[src/rtl/spi_pkg.sv]
// Purpose: shared types and constants for the SPI-to-register bridge.
// Latency: n/a (types and constants only).
// Backpressure: n/a.
package spi_pkg;

    typedef enum logic [2:0] {
        IDLE  = 3'd0,
        CMD   = 3'd1,
        WRITE = 3'd2,
        FETCH = 3'd3,
        READ  = 3'd4,
        ERR   = 3'd5
    } state_t;

    localparam int          CMD_READ_BIT    = 7;
    localparam logic [7:0]  STATUS_BYTE_DEF = 8'hA5;
    localparam logic [7:0]  ERR_FILL        = 8'hFF;

    // True when any bit between the address field and the read flag is set.
    function automatic logic cmd_rsvd_set(input logic [7:0] cmd, input int addr_w);
        return |(cmd[6:0] >> addr_w);
    endfunction

endpackage

[src/rtl/sync_2ff.sv]
// Purpose: generic two-flop synchroniser for a single pad input into the local clock.
// Latency: 2 clock cycles from input change to output change.
// Backpressure: none; level signal, always sampled.
module sync_2ff #(
    parameter logic RST_VAL = 1'b1
) (
    input  logic i_clk,
    input  logic i_rst,
    input  logic i_d,
    output logic o_q
);

    logic r_meta;
    logic r_sync;

    // Two back-to-back flops; both load RST_VAL while reset is held.
    always_ff @(posedge i_clk or posedge i_rst) begin
        if (i_rst) begin
            r_meta <= RST_VAL;
            r_sync <= RST_VAL;
        end else begin
            r_meta <= i_d;
            r_sync <= r_meta;
        end
    end

    assign o_q = r_sync;

endmodule

[src/rtl/spi_reg_bridge.sv]
// Purpose: parses CSN-framed SPI bytes into auto-incrementing register writes/reads.
// Latency: write strobe 1 cycle after rx_done; read data on tx_data 2 cycles after rx_done.
// Backpressure: none; every rx_done is consumed or deliberately dropped (IDLE/ERR/frame end).
module spi_reg_bridge
    import spi_pkg::*;
#(
    parameter int         ADDR_W      = 4,
    parameter logic [7:0] STATUS_BYTE = STATUS_BYTE_DEF
) (
    input  logic              sys_clk,
    input  logic              sys_rst,
    input  logic              csn_pad,
    input  logic              rx_done,
    input  logic [7:0]        rx_data,
    output logic [7:0]        tx_data,
    output logic [ADDR_W-1:0] reg_addr,
    output logic              reg_wr_en,
    output logic [7:0]        reg_wdata,
    output logic              reg_rd_en,
    input  logic [7:0]        reg_rdata,
    output logic              frame_active,
    output logic              cmd_err
);

    state_t r_state;
    logic   r_csn_prev;
    logic   r_armed;
    logic   r_fetch_cap;

    logic   w_csn_sync;
    logic   w_settled;
    logic   w_fall;
    logic   w_rise;
    logic   w_rsvd;

    sync_2ff #(.RST_VAL(1'b1)) u_csn_sync (
        .i_clk (sys_clk),
        .i_rst (sys_rst),
        .i_d   (csn_pad),
        .o_q   (w_csn_sync)
    );

    // Goes high two cycles after reset release, once the CSN synchroniser
    // reflects the real pad level rather than its reset value.
    sync_2ff #(.RST_VAL(1'b0)) u_rst_settle (
        .i_clk (sys_clk),
        .i_rst (sys_rst),
        .i_d   (1'b1),
        .o_q   (w_settled)
    );

    // A falling edge only counts once CSN has been seen high after reset, so a
    // frame already in progress at reset release is never picked up mid-way.
    assign w_fall       = r_armed & r_csn_prev & ~w_csn_sync;
    assign w_rise       = ~r_csn_prev & w_csn_sync;
    assign w_rsvd       = cmd_rsvd_set(rx_data, ADDR_W);
    assign frame_active = ~w_csn_sync;

    // Edge history and post-reset arming for the synchronised chip-select.
    always_ff @(posedge sys_clk or posedge sys_rst) begin
        if (sys_rst) begin
            r_csn_prev <= 1'b1;
            r_armed    <= 1'b0;
        end else begin
            r_csn_prev <= w_csn_sync;
            r_armed    <= r_armed | (w_settled & w_csn_sync);
        end
    end

    // Transaction FSM with registered strobes, address and tx byte.
    always_ff @(posedge sys_clk or posedge sys_rst) begin
        if (sys_rst) begin
            r_state     <= IDLE;
            r_fetch_cap <= 1'b0;
            tx_data     <= STATUS_BYTE;
            reg_addr    <= '0;
            reg_wr_en   <= 1'b0;
            reg_wdata   <= 8'h00;
            reg_rd_en   <= 1'b0;
            cmd_err     <= 1'b0;
        end else begin
            reg_wr_en <= 1'b0;
            reg_rd_en <= 1'b0;
            if (w_rise) begin
                // Frame end wins over any rx_done arriving in the same cycle.
                r_state <= IDLE;
                tx_data <= STATUS_BYTE;
            end else begin
                case (r_state)
                    IDLE: begin
                        tx_data <= STATUS_BYTE;
                        if (w_fall) begin
                            r_state <= CMD;
                            cmd_err <= 1'b0;
                        end
                    end
                    CMD: begin
                        if (rx_done) begin
                            reg_addr <= rx_data[ADDR_W-1:0];
                            if (w_rsvd) begin
                                r_state <= ERR;
                                cmd_err <= 1'b1;
                                tx_data <= ERR_FILL;
                            end else if (rx_data[CMD_READ_BIT]) begin
                                r_state     <= FETCH;
                                reg_rd_en   <= 1'b1;
                                r_fetch_cap <= 1'b0;
                            end else begin
                                r_state <= WRITE;
                            end
                        end
                    end
                    WRITE: begin
                        // Advance the address the cycle after each strobe; a
                        // strobe issued on this same edge then sees the new one.
                        if (reg_wr_en) begin
                            reg_addr <= reg_addr + 1'b1;
                        end
                        if (rx_done) begin
                            reg_wr_en <= 1'b1;
                            reg_wdata <= rx_data;
                            tx_data   <= rx_data;
                        end
                    end
                    FETCH: begin
                        // First cycle carries the read strobe, second captures data.
                        if (r_fetch_cap) begin
                            tx_data <= reg_rdata;
                            r_state <= READ;
                        end
                        r_fetch_cap <= 1'b1;
                    end
                    READ: begin
                        if (rx_done) begin
                            reg_addr    <= reg_addr + 1'b1;
                            reg_rd_en   <= 1'b1;
                            r_fetch_cap <= 1'b0;
                            r_state     <= FETCH;
                        end
                    end
                    ERR: begin
                        tx_data <= ERR_FILL;
                    end
                    default: begin
                        r_state <= IDLE;
                    end
                endcase
            end
        end
    end

endmodule

[config.mk]
export PLATFORM = asap7
export DESIGN_NAME = spi_reg_bridge
export DESIGN_NICKNAME = d
export VERILOG_FILES = /design/src/rtl/spi_pkg.sv /design/src/rtl/sync_2ff.sv /design/src/rtl/spi_reg_bridge.sv
export SDC_FILE = /design/constraint.sdc
export NUM_CORES = 1
export LEC_CHECK = 0
export BUFFER_PORTS_ARGS = -buffer_cell BUFx2_ASAP7_75t_R
export CORE_ASPECT_RATIO = 1.75
export CORE_UTILIZATION = 40
export CORNER = BC
export CTS_BUF_LIST = BUFx4_ASAP7_75t_R
export DETAILED_ROUTE_END_ITERATION = 10
export MAX_ROUTING_LAYER = M5
export PLACE_DENSITY = 0.65
export SLEW_MARGIN = 20
export SYNTH_ARGS = -nofsm -noshare
export SYNTH_HDL_FRONTEND = slang
export SYNTH_SLANG_ARGS = --single-unit
[constraint.sdc]
# times in ps, capacitances in fF
create_clock -name sys_clk -period 185 [get_ports sys_clk]
set_clock_uncertainty 15 [all_clocks]
set_input_delay 9.25 -clock sys_clk [delete_from_list [all_inputs] [get_ports sys_clk]]
set_output_delay 9.25 -clock sys_clk [all_outputs]
set_load 0.5 [all_outputs]
* Yosys cells after proc, flatten, opt, wreduce, memory -nomap -nowiden *
Index checks and enable logic that the tools add are counted.

word-level totals
  bits of input ports = 20
  output and inout bits = 24
  logic and storage cells = 90
  bits in registers = 33

operators by class
  eq/ne operators = 19
  bitwise logic cells = 8
  $add $sub $neg = 1
  reduce and logical (&&, ||, !) cells = 13
  mux-type cells = 35

operator list
  cell                 count
  $mux 8               5
  $pmux 8 s5           1
  $reduce_and 5->1     4
  $mux 3               6
  $ne 3x3->1 const B   6
  $mux 1               15
  $pmux 3 s5           1
  $ne 2x2->1 const B   7
  $mux 4               3
  $pmux 4 s3           1
  $eq 3x2->1 const B   2
  $eq 3x3->1 const B   2
  $reduce_and 6->1     1
  $reduce_bool 3->1    2
  $reduce_bool 6->1    1
  $add 4x1->4 const B  1
  $and 1x1->1          4
  $pmux 1 s2           2
  $eq 3x1->1 const B   1
  $logic_not 3->1      1
  $not 1->1            3
  $pmux 1 s3           1
  $reduce_and 3->1     1
  $reduce_or 3->1      1
  4 further kinds      4

* Logic depth before layout (Yosys ltp) *
Gate-level depths: netlist of the first run.

  depth after elaboration = 5
  gate-level depth with buffers = 6
  mapped depth without buffers = 5

* Modules after synthesis *
A second synthesis of the first run with hierarchy kept.

unflattened totals
  cells, all modules = 203
  area total of the unflattened synthesis = 27.717 µm²

modules (own cells, without submodules)
  module          area each (µm²)  times used  sequential area each (µm²)  cells each
  spi_reg_bridge  25.675           1           10.993                      191
  sync_2ff        1.021            2           0.758                       6

* Worst setup path after synthesis of the first run *
No wires, ideal clock.

  path type = reg-to-reg
  start point = register r_state[2]
  end point = register r_state[2]
  period minus slack after synthesis = 200.8 ps
  setup time = 14.8 ps
  buffers on the path = 1
  path slack = -15.8 ps
  arrival time = 171.0 ps
  cell stages (with the launch flop) = 7
  data required time = 155.2 ps
  path through = DFFASRHQNx1 -> BUFx6f -> AND3x1 -> OA21x2 -> AOI211x1 -> OR3x1 -> AND3x2

on the way
  word-level cells in the longest chain between the ends = 4
  elaborated cells between the ends (all ways) = 15
  classes of those cells = eq/ne (10); mux (2); reduce/logical (3)

ends and longest elaborated chain
  item                                        RTL line              text
  from (decl)                                 spi_reg_bridge.sv:25  state_t r_state;
  from (signal assigned)                      spi_reg_bridge.sv:73  r_state <= IDLE;
  from (signal assigned)                      spi_reg_bridge.sv:86  r_state <= IDLE;
  from (signal assigned)                      spi_reg_bridge.sv:93  r_state <= CMD;
  $eq 3x2->1 or $eq 3x3->1 (tied branches)    spi_reg_bridge.sv:89  case (r_state)
  $reduce_or 2->1 (no line)                   -
  $pmux 3 s5 or $ne 2x1->1 (tied branches)    -
  $mux 3 or $reduce_and 5->1 (tied branches)  -

Several ways; a longest one is shown, not always the timed one.
A chain may end at the register's enable or synchronous reset.

* Final worst setup path of the first run *
  start point = register r_state[0]
  end point = register tx_data[3]

on the way
  word-level cells in the longest chain between the ends = 3
  elaborated cells between the ends (all ways) = 13
  classes of those cells = eq/ne (8); mux (2); reduce/logical (3)

ends and longest elaborated chain
  item                                                  RTL line               text
  $eq 3x2->1 (tied with other cells)                    spi_reg_bridge.sv:89
  $reduce_bool 6->1 (no line) (tied with other cells)   -
  $reduce_and 5->1 (no line) or $mux 8 (tied branches)  -
  to (signal assigned)                                  spi_reg_bridge.sv:122  tx_data <= rx_data;
  to (signal assigned)                                  spi_reg_bridge.sv:128  tx_data <= reg_rdata;
  to (decl)                                             spi_reg_bridge.sv:15   output logic [7:0] tx_data,

Several ways; a longest one is shown, not always the timed one.

==> results of run 1 <==
[what timing repair did]
| item | 4_1_cts | 5_1_grt |
|---|---|---|
| setup endpoints to repair | 25 | 25 |
| gates resized for setup | 8 | 2 |
| pin swaps | 18 | 11 |
| cloned | 1 | 0 |
| hold endpoints to repair | 36 | 0 |
| setup buffers | 5 | 1 |
| hold buffers | 43 | 0 |
[metrics by stage]
| step | setup slack [ps] | util | hold WS, ps |
|---|---|---|---|
| after floorplan | -14.9 | - | -15.7 |
| final | -13.7 | 0.638 | 1.52 |
| after CTS | -12.1 | 0.635 | 0.0307 |
| after detailed placement | -15.5 | 0.562 | -4.63 |
| after global routing | -18.3 | 0.638 | 0.281 |
| after global placement | -14.9 | 0.562 | -4.65 |
[Yosys cell counts (all sizes together)]
cell,number
AND2,5
AND3,8
AND4,1
AND5,1
AO21,14
AO211,1
AO22,3
AO221,4
AO32,3
AOI21,4
AOI211,3
AOI22,1
BUF,6
DFFASRHQN,33
INV,32
NAND2,18
NAND3,2
NOR2,3
NOR3,2
OA21,15
OA211,7
OA22,1
OAI21,5
OR2,7
OR3,8
OR4,2
TIEHI,1
XOR2,2
[path summary, 6_finish.rpt]
| kind | endpoint | slack [ps] | depth (start not counted) |
|---|---|---|---|
| worst max-delay path | tx_data[3]$_DFFE_PP0P_ | -14 | 5 |
| worst min-delay path | tx_data[2]$_DFFE_PP1P_ | 2 | 6 |
| worst max register to register | tx_data[3]$_DFFE_PP0P_ | -14 | 5 |
| worst min register to register | u_csn_sync.o_q$_DFF_PP1_ | 17 | 1 |
| max in group asynchronous | reg_addr[1]$_DFFE_PP0P_ | 98 | 6 |
| min in group asynchronous | tx_data[0]$_DFFE_PP1P_ | 11 | 5 |
[power groups by stage]
stage / clock network, mW / logic [mW] / registers (mW)
6_report: 0.162 / 1.17 / 0.463
2_1_floorplan: 0 / 0.731 / 0.470
3_5_place_dp: 0 / 1.06 / 0.469
5_1_grt: 0.175 / 1.22 / 0.468
4_1_cts: 0.167 / 1.14 / 0.463
3_3_place_gp: 0 / 1.06 / 0.469
[layer usage]
layer  global-route usage  vias up  wire length, um
M7                      -        -                0
M2                  0.151     1304              218
M4                 0.0222       31               43
M1                      -      958                -
M3                  0.201       98              391
M5                 0.0301        0               27
M6                      -        0                0
[kinds of logic after synthesis]
kind of cell,count (synthesis),share of synthesized area
compound gates,61,0.254
simple gates,57,0.202
buf+inv,38,0.0758
flops,33,0.455
xor+xnor,2,0.0117
other cells,1,0.00159
[layout by cell type (no fill, tap or decap), types with 3 or more instances in the layout]
cell type     n
OA211x2       7
INVx1        28
AO22x1        3
NOR2x1        3
AOI21x1       4
INVx2         6
AND3x1        5
AO21x1       13
AO32x1        3
NAND2x1      15
BUFx4         5
BUFx3        39
AO221x1       4
AOI211x1      3
OAI21x1       5
OR3x1         8
OR2x2         7
AND2x2        3
BUFx6f        7
TIEHIx1      34
OA21x2       15
DFFASRHQNx1  33
BUFx2        86
NAND2x2       3
[state kept, by name, indices dropped and copies added (netlist names)]
register and count:
cmd_err 1, r_armed 1, r_csn_prev 1, r_fetch_cap 1
r_state 3, reg_addr 4, reg_rd_en 1, reg_wdata 8
reg_wr_en 1, tx_data 8, u_csn_sync.o_q 1, u_csn_sync.r_meta 1
u_rst_settle.o_q 1, u_rst_settle.r_meta 1
[final cells by class]
cell class | count | area share
clock buffers | 5 | 0.0119
clock inverters | 3 | 0.00409
inverters | 32 | 0.0344
multi-input cells | 121 | 0.318
flip-flops and latches | 33 | 0.292
well taps | 80 | 0.0545
tie cells | 34 | 0.0348
repair buffers | 132 | 0.250
[worst max-delay path, delay by kind of cell, from the launching register on]
| family | cells | cell delay, ps |
|---|---|---|
| simple gates | 1 | 22 |
| buf+inv | 1 | 26 |
| compound gates | 3 | 73 |
| flops | 1 | 56 |
==> impl_metrics.toml, run 1 <==
[timing]
fmax_mhz = 5030
rsz0062_at_grt = "true"
slew-limit-headroom = 0.765
worst_slew_pin_slew_ps = 75.3
slew_violations = 0
fin_ws_ps = -13.7
fin_crit_ps = 199
hold_viol = 0
setup_viol = 20
finalCritPeriodShare = 1.07
setup_tns_ps = -183

[status]
violations = "negative setup slack"
status = "finished with violations"

[job]
max_cap_violations = 0

[pwr]
seqPwrFrac = 0.258
switching_share = 0.373
p_switching_uw = 668
power_leakage_nw = 23.4
power_frac_comb = 0.651
p_per_area_nw_per_um2 = 41900
vdd_drop_max_v = 0.00930
total_power_mw = 1.79
internal-power_mw = 1.12
pwr-share-clk = 0.091

[synth]
synth_area_leaders = "DFFASRHQNx1 (45%), OA21x2 (5.6%), NAND2x1 (5.4%)"
yosys_warnings = 1
ys_ff_latch = 33
syn_area_um2 = 27.5
post_synth_num_cell_types = 36
syn-instance-count = 192
synth_top_area_frac = 0.455
seq_area_frac_synth = 0.455
synth.largest_area_cell = "DFFASRHQNx1"
avgSynthCellArea_um2 = 0.143

[grt]
grt_pass1_wl_mm = 1.11
grt.total_usage = 0.110
grt_pass1_vias = 2437
grt_max_degree = 23
grt_remaining_overflow = 0

[clocking]
cts_tree = "done"
cts_made_buffers = 5
clock_path_buffers = 2
cts_sinks = 33
root_buffer = "BUFx4"
htreeDepth = 2
clk_latency_ps = 41
clk_pin_slew_ps = 15

[critical_path]
r2r-start = "r_state[0]$_DFFE_PP0P_"
worstPathRequired_ps = 207
end_kind = "flop"
startpoint = "r_state[0]$_DFFE_PP0P_"
max_stage_delay_ps = 56
slowest_stage = "DFFASRHQNx1"
path_cells = "BUFx3 > OR3x1 > AO21x2 > AO221x1 > OA211x2"
cp_max_fo = 6
path_class = "reg2reg"
crit_arrival_ps = 220
startpoint_type = "flop"

[cells_and_area]
seq_area_um2 = 12.5
multi_input_area_um2 = 13.6
fin_cells = 440
area_delta_synth_final_pct = 55.5
fillers = 391
nNetsFinal = 379
design_area_um2 = 42.8
antenna_cells = 0
drive_above_1_share = 0.531

[drt]
firstDrtPassIters = 4
dr_total_vias = 2391
viasPerCell = 5.43
drtIter0Drc = 53
routedWlPerCell_um = 1.55
routed_wl_um = 681
drc = 0
postRouteAntennaNets = 0

[die]
rows = 40
core_area_um2 = 67.1
pin_count = 44
dieArea_um2 = 107
die_h_um = 13.0
fp.dieW_um = 8.27
initial_utilization = 0.410

[place]
io_buffers = 43
place_congestion = 0.537
dp_cells = 382
dp_hpwl_um = 509
dpl-instance-area_um2 = 37.7

[worst_hold_path]
min-delay-start = "reg_rdata[2]"
hold_class = "in2reg"
(Power assumes the default switching activity.)
==> run 2, diff against run 1 <==
Settings changed: CTS_CLUSTER_SIZE from default to 25, RECOVER_POWER from default to 50.
==> impl_metrics.toml, run 2 (synthesized netlist as in run 1, its figures left out) <==
[die]
die_h_um = 13.0
initial_utilization = 0.410
fp.dieW_um = 8.27
rows = 40
dieArea_um2 = 107
core_area_um2 = 67.1
pin_count = 44

[critical_path]
crit_buf_inv = 1
max_stage_delay_ps = 56
slowest_stage = "DFFASRHQNx1"
worstPathRequired_ps = 207
end_kind = "flop"
path_class = "reg2reg"
critical_path.top_delay_family = "compound AO/OA/AOI/OAI gates"
cp_max_fo = 6
crit_arrival_ps = 221
path_cells = "BUFx3 > OR3x1 > AO21x2 > AO221x1 > OA211x2"
startpoint_type = "flop"

[timing]
hold_viol = 0
fmax_mhz = 5020
worst_slew_pin_slew_ps = 72.0
fin_ws_ps = -14.1
setup_tns_ps = -187
setup_viol = 20
slew_violations = 0
finalCritPeriodShare = 1.08
rsz0062_at_grt = "true"
fin_crit_ps = 199
hold_slack_ps = 1.66
slew-limit-headroom = 0.775

[pwr]
vdd_drop_max_v = 0.00930
p_per_area_nw_per_um2 = 41900
total_power_mw = 1.79
power_leakage_nw = 23.3

[drt]
drt-m2-wl_um = 217
wl_m3_um = 394
routedWlPerCell_um = 1.55
drtIter0Drc = 51
drc = 0
firstDrtPassIters = 4
dr_total_vias = 2400
wl_m4_um = 43
postRouteAntennaNets = 0
viasPerCell = 5.45
routed_wl_um = 683

[place]
dp_hpwl_um = 509
place_congestion = 0.537
detailedPlace.worstSlack_ps = -15.5
dp_cells = 382
io_buffers = 43

[cells_and_area]
drive_above_1_share = 0.531
final_common_cell = "BUFx2"
fin_cells = 440
nNetsFinal = 379
mostFrequentLayoutCells = "BUFx2 (87), BUFx3 (39), TIEHIx1 (34), DFFASRHQNx1 (33), INVx1 (28)"
fillers = 393
top_regs = "reg_wdata (8), tx_data (8), reg_addr (4)"
area_delta_synth_final_pct = 55.2
antenna_cells = 0

[status]
violations = "negative setup slack"
status = "finished with violations"

[clocking]
cts_made_buffers = 5
cts_sinks = 33
clk_pin_slew_ps = 15
htreeDepth = 2
clk_latency_ps = 41
root_buffer = "BUFx4"
clock_path_buffers = 2
cts_tree = "done"

[grt]
grt_remaining_overflow = 0
grt_pass1_wl_mm = 1.11
grt_max_degree = 23
grt_pass1_vias = 2437
grt.total_usage = 0.110

[job]
max_cap_violations = 0

[worst_hold_path]
hold_class = "in2reg"
run 2: power by group:
group          switching (mW)  internal, mW
clock                  0.0923        0.0698
sequential             0.0657         0.397
combinational           0.510         0.655
total                   0.668          1.12
run 2: worst paths after layout:
| check | endpoint | start | cells past startpoint | slack, ps |
|---|---|---|---|---|
| setup reg to reg | tx_data[3]$_DFFE_PP0P_ | r_state[0]$_DFFE_PP0P_ | 5 | -14 |
| max in group asynchronous | reg_addr[1]$_DFFE_PP0P_ | sys_rst | 6 | 85 |
| hold reg to reg | u_csn_sync.o_q$_DFF_PP1_ | u_csn_sync.r_meta$_DFF_PP1_ | 1 | 17 |
| min in group asynchronous | u_csn_sync.o_q$_DFF_PP1_ | sys_rst | 5 | 9 |
| setup / recovery | tx_data[3]$_DFFE_PP0P_ | r_state[0]$_DFFE_PP0P_ | 5 | -14 |
| hold / removal | tx_data[2]$_DFFE_PP1P_ | reg_rdata[2] | 6 | 2 |
run 2: worst min-delay path: cells and delay by family:
kind                   cells  cell delay, ps
AOI/OAI and AO/OA          2              17
buffers and inverters      2              23
and+or+nand+nor            2              21
run 2: metal layers:
metal	vias to the layer above	part of all wire	global-route usage
M1	958	-	-
M2	1315	0.32	0.151
M3	96	0.58	0.201
M4	31	0.063	0.0222
M5	0	0.040	0.0301
M6	0	0	-
M7	-	0	-
run 2: area by class of cell:
class                   instances  area, um2  share of cell area
well taps                      80       2.33              0.0546
clock buffers                   5      0.510              0.0119
clock inverters                 3      0.175             0.00410
flip-flops and latches         33       12.5               0.293
repair buffers                132       10.6               0.249
inverters                      32       1.47              0.0345
multi-input cells             121       13.6               0.318
tie cells                      34       1.49              0.0348
run 2: metrics by stage:
| stage | instance area [um2] | util |
|---|---|---|
| 2_1_floorplan | 29.2 | - |
| 3_5_place_dp | 37.7 | 0.562 |
| 3_3_place_gp | 37.7 | 0.562 |
| 6_report | 42.7 | 0.637 |
| 4_1_cts | 42.6 | 0.635 |
| 5_1_grt | 42.7 | 0.637 |
run 2: repair_timing:
item                                   CTS  global route
hold buffers                            43             0
gates cloned                             1             0
setup endpoints to repair               25            25
setup buffers                            5             1
pin swaps                               18            11
endpoints found under the hold margin   36             0
gates resized for setup                  8             2
==> run 3, diff against run 2 <==
Settings changed: ABC_AREA from default to 1, PLACE_DENSITY 0.65 to 0.64.
==> impl_metrics.toml, run 3 <==
[status]
status = "finished with violations"
violations = "negative setup slack"

[cells_and_area]
top_regs = "reg_wdata (8), tx_data (8), reg_addr (4)"
fin_util = 0.610
nNetsFinal = 439
mostFrequentLayoutCells = "BUFx2 (84), INVx1 (41), NAND2x1 (40), TIEHIx1 (34), DFFASRHQNx1 (33)"
area_delta_synth_final_pct = 47.6
final_common_cell = "BUFx2"
drive_above_1_share = 0.429
antenna_cells = 0

[worst_hold_path]
min-delay-start = "rx_data[6]"
hold_class = "in2reg"

[drt]
drtIter0Drc = 33
drc = 0
routedWlPerCell_um = 1.54
postRouteAntennaNets = 0
viasPerCell = 5.34
routed_wl_um = 781
dr_total_vias = 2712
firstDrtPassIters = 4

[place]
dp_hpwl_um = 623
io_buffers = 43
place_congestion = 0.612

[synth]
avgSynthCellArea_um2 = 0.133
synth_common_cells = "NAND2x1 (48), INVx1 (42), DFFASRHQNx1 (33)"
synth_comb_area_leader = "simple AND/OR/NAND/NOR gates"
yosys_warnings = 1
synthFlopType = "DFFASRHQNx1"
synth_most_common_cell = "NAND2x1"
synth_compound_area_frac = 0.239
synth_xor_area_frac = 0.0143
syn-instance-count = 254
synth_area_leaders = "DFFASRHQNx1 (37%), NAND2x1 (12%), OAI21x1 (11%)"
seq_area_frac_synth = 0.372
synth_top_area_frac = 0.372
syn_area_um2 = 33.7
ys_async_sr_fraction = 1.00
synthAdderAreaFrac = 0
synth.largest_area_cell = "DFFASRHQNx1"
ys_ff_latch = 33
post_synth_num_cell_types = 31
synth_simple_gate_area_frac = 0.269

[pwr]
total_power_mw = 1.99
p_per_area_nw_per_um2 = 40000
power_leakage_nw = 29.0
vdd_drop_max_v = 0.00792

[timing]
rsz0062_at_grt = "true"
fmax_mhz = 5190
worst_slew_pin_slew_ps = 91.3
slew_violations = 0
fin_ws_ps = -7.74
fin_crit_ps = 193
finalCritPeriodShare = 1.04
setup_viol = 16
hold_viol = 0
slew-limit-headroom = 0.715

[critical_path]
r2r-start = "r_state[2]$_DFFE_PP0P_"
end_kind = "flop"
path_class = "reg2reg"
crit_arrival_ps = 206
startpoint_type = "flop"
cp_max_fo = 8
startpoint = "r_state[2]$_DFFE_PP0P_"
worstPathRequired_ps = 198

[grt]
grt.total_usage = 0.108
grt_pass1_vias = 2761
grt_remaining_overflow = 0
grt_max_degree = 12
grt_pass1_wl_mm = 1.27

[clocking]
clk_pin_slew_ps = 16
cts_made_buffers = 5
clk_latency_ps = 42
clock_path_buffers = 2
cts_sinks = 33
htreeDepth = 2
cts_tree = "done"
root_buffer = "BUFx4"

[job]
max_cap_violations = 0

[die]
pin_count = 44
core_area_um2 = 81.5
rows = 44
fp.dieW_um = 8.93
initial_utilization = 0.413
die_h_um = 14.1
dieArea_um2 = 126
## run 3: final cells by class
type / instances / area, um2
clock buffer: 5 / 0.510
inverter: 49 / 2.45
clock inverter: 3 / 0.219
fill: 485 / 31.8
tie: 34 / 1.49
multi-input combinational: 163 / 18.4
tap: 88 / 2.57
sequential: 33 / 12.5
timing repair buffer: 133 / 11.5
## run 3: cell families (layout without fill, tap and decap cells)
logic type,after synthesis,in the layout
DFF,33,33
AOI/OAI and AO/OA,72,72
buffers and inverters,57,190
other,1,34
xor gates and xnor gates,3,3
and+or+nand+nor,88,88
## run 3: worst max-delay path, cell delays in order, from the launching register on
cell,delay (ps)
DFFASRHQNx1,43
BUFx6f,19
NAND2x2,10
NOR2x2,18
NAND2x1,14
NAND3x1,17
BUFx6f,18
OAI21x1,9
NAND2x1,10
## run 3: final timing paths
path | endpoint | slack (ps) | depth (start not counted)
setup / recovery | tx_data[6]$_DFFE_PP0P_ | -8 | 8
max in group asynchronous | r_state[1]$_DFFE_PP0P_ | 103 | 5
setup reg to reg | tx_data[6]$_DFFE_PP0P_ | -8 | 8
min in group asynchronous | u_csn_sync.r_meta$_DFF_PP1_ | 4 | 4
hold / removal | tx_data[6]$_DFFE_PP0P_ | 0.5 | 6
hold reg to reg | u_csn_sync.o_q$_DFF_PP1_ | 17 | 1
## run 3: metal layers
layer | GRT usage | wire length (um) | share of wire | up-vias
M1 | - | - | - | 1095
M2 | 0.143 | 233 | 0.30 | 1480
M3 | 0.204 | 479 | 0.61 | 104
M4 | 0.0180 | 39 | 0.050 | 33
M5 | 0.0275 | 28 | 0.036 | 0
M6 | - | 0 | 0 | 0
M7 | - | 0 | 0 | -
## run 3: what timing repair did
item,CTS,global route
gates resized for setup,9,11
endpoints found under the setup margin,24,26
setup buffers,9,1
pin swaps,3,6
hold buffers,38,0
endpoints found under the hold margin,35,0
## run 3: stage by stage
stage	hold WS, ps	worst slack, ps	cells	setup TNS, ps	instance area [um2]
finish	0.456	-7.74	508	-92.7	49.7
global route	0.290	-12.4	508	-175	49.7
CTS	0.256	-5.83	507	-67.7	49.1
detailed placement	-4.62	-11.7	452	-90.0	44.2
global placement	-4.61	-9.63	452	-71.1	44.2
floorplan	-15.7	-20.2	287	-229	35.3
## run 3: power breakdown
part / internal (mW) / switching [mW]
logic: 0.653 / 0.744
registers: 0.378 / 0.0400
clock network: 0.0726 / 0.102
total: 1.10 / 0.886
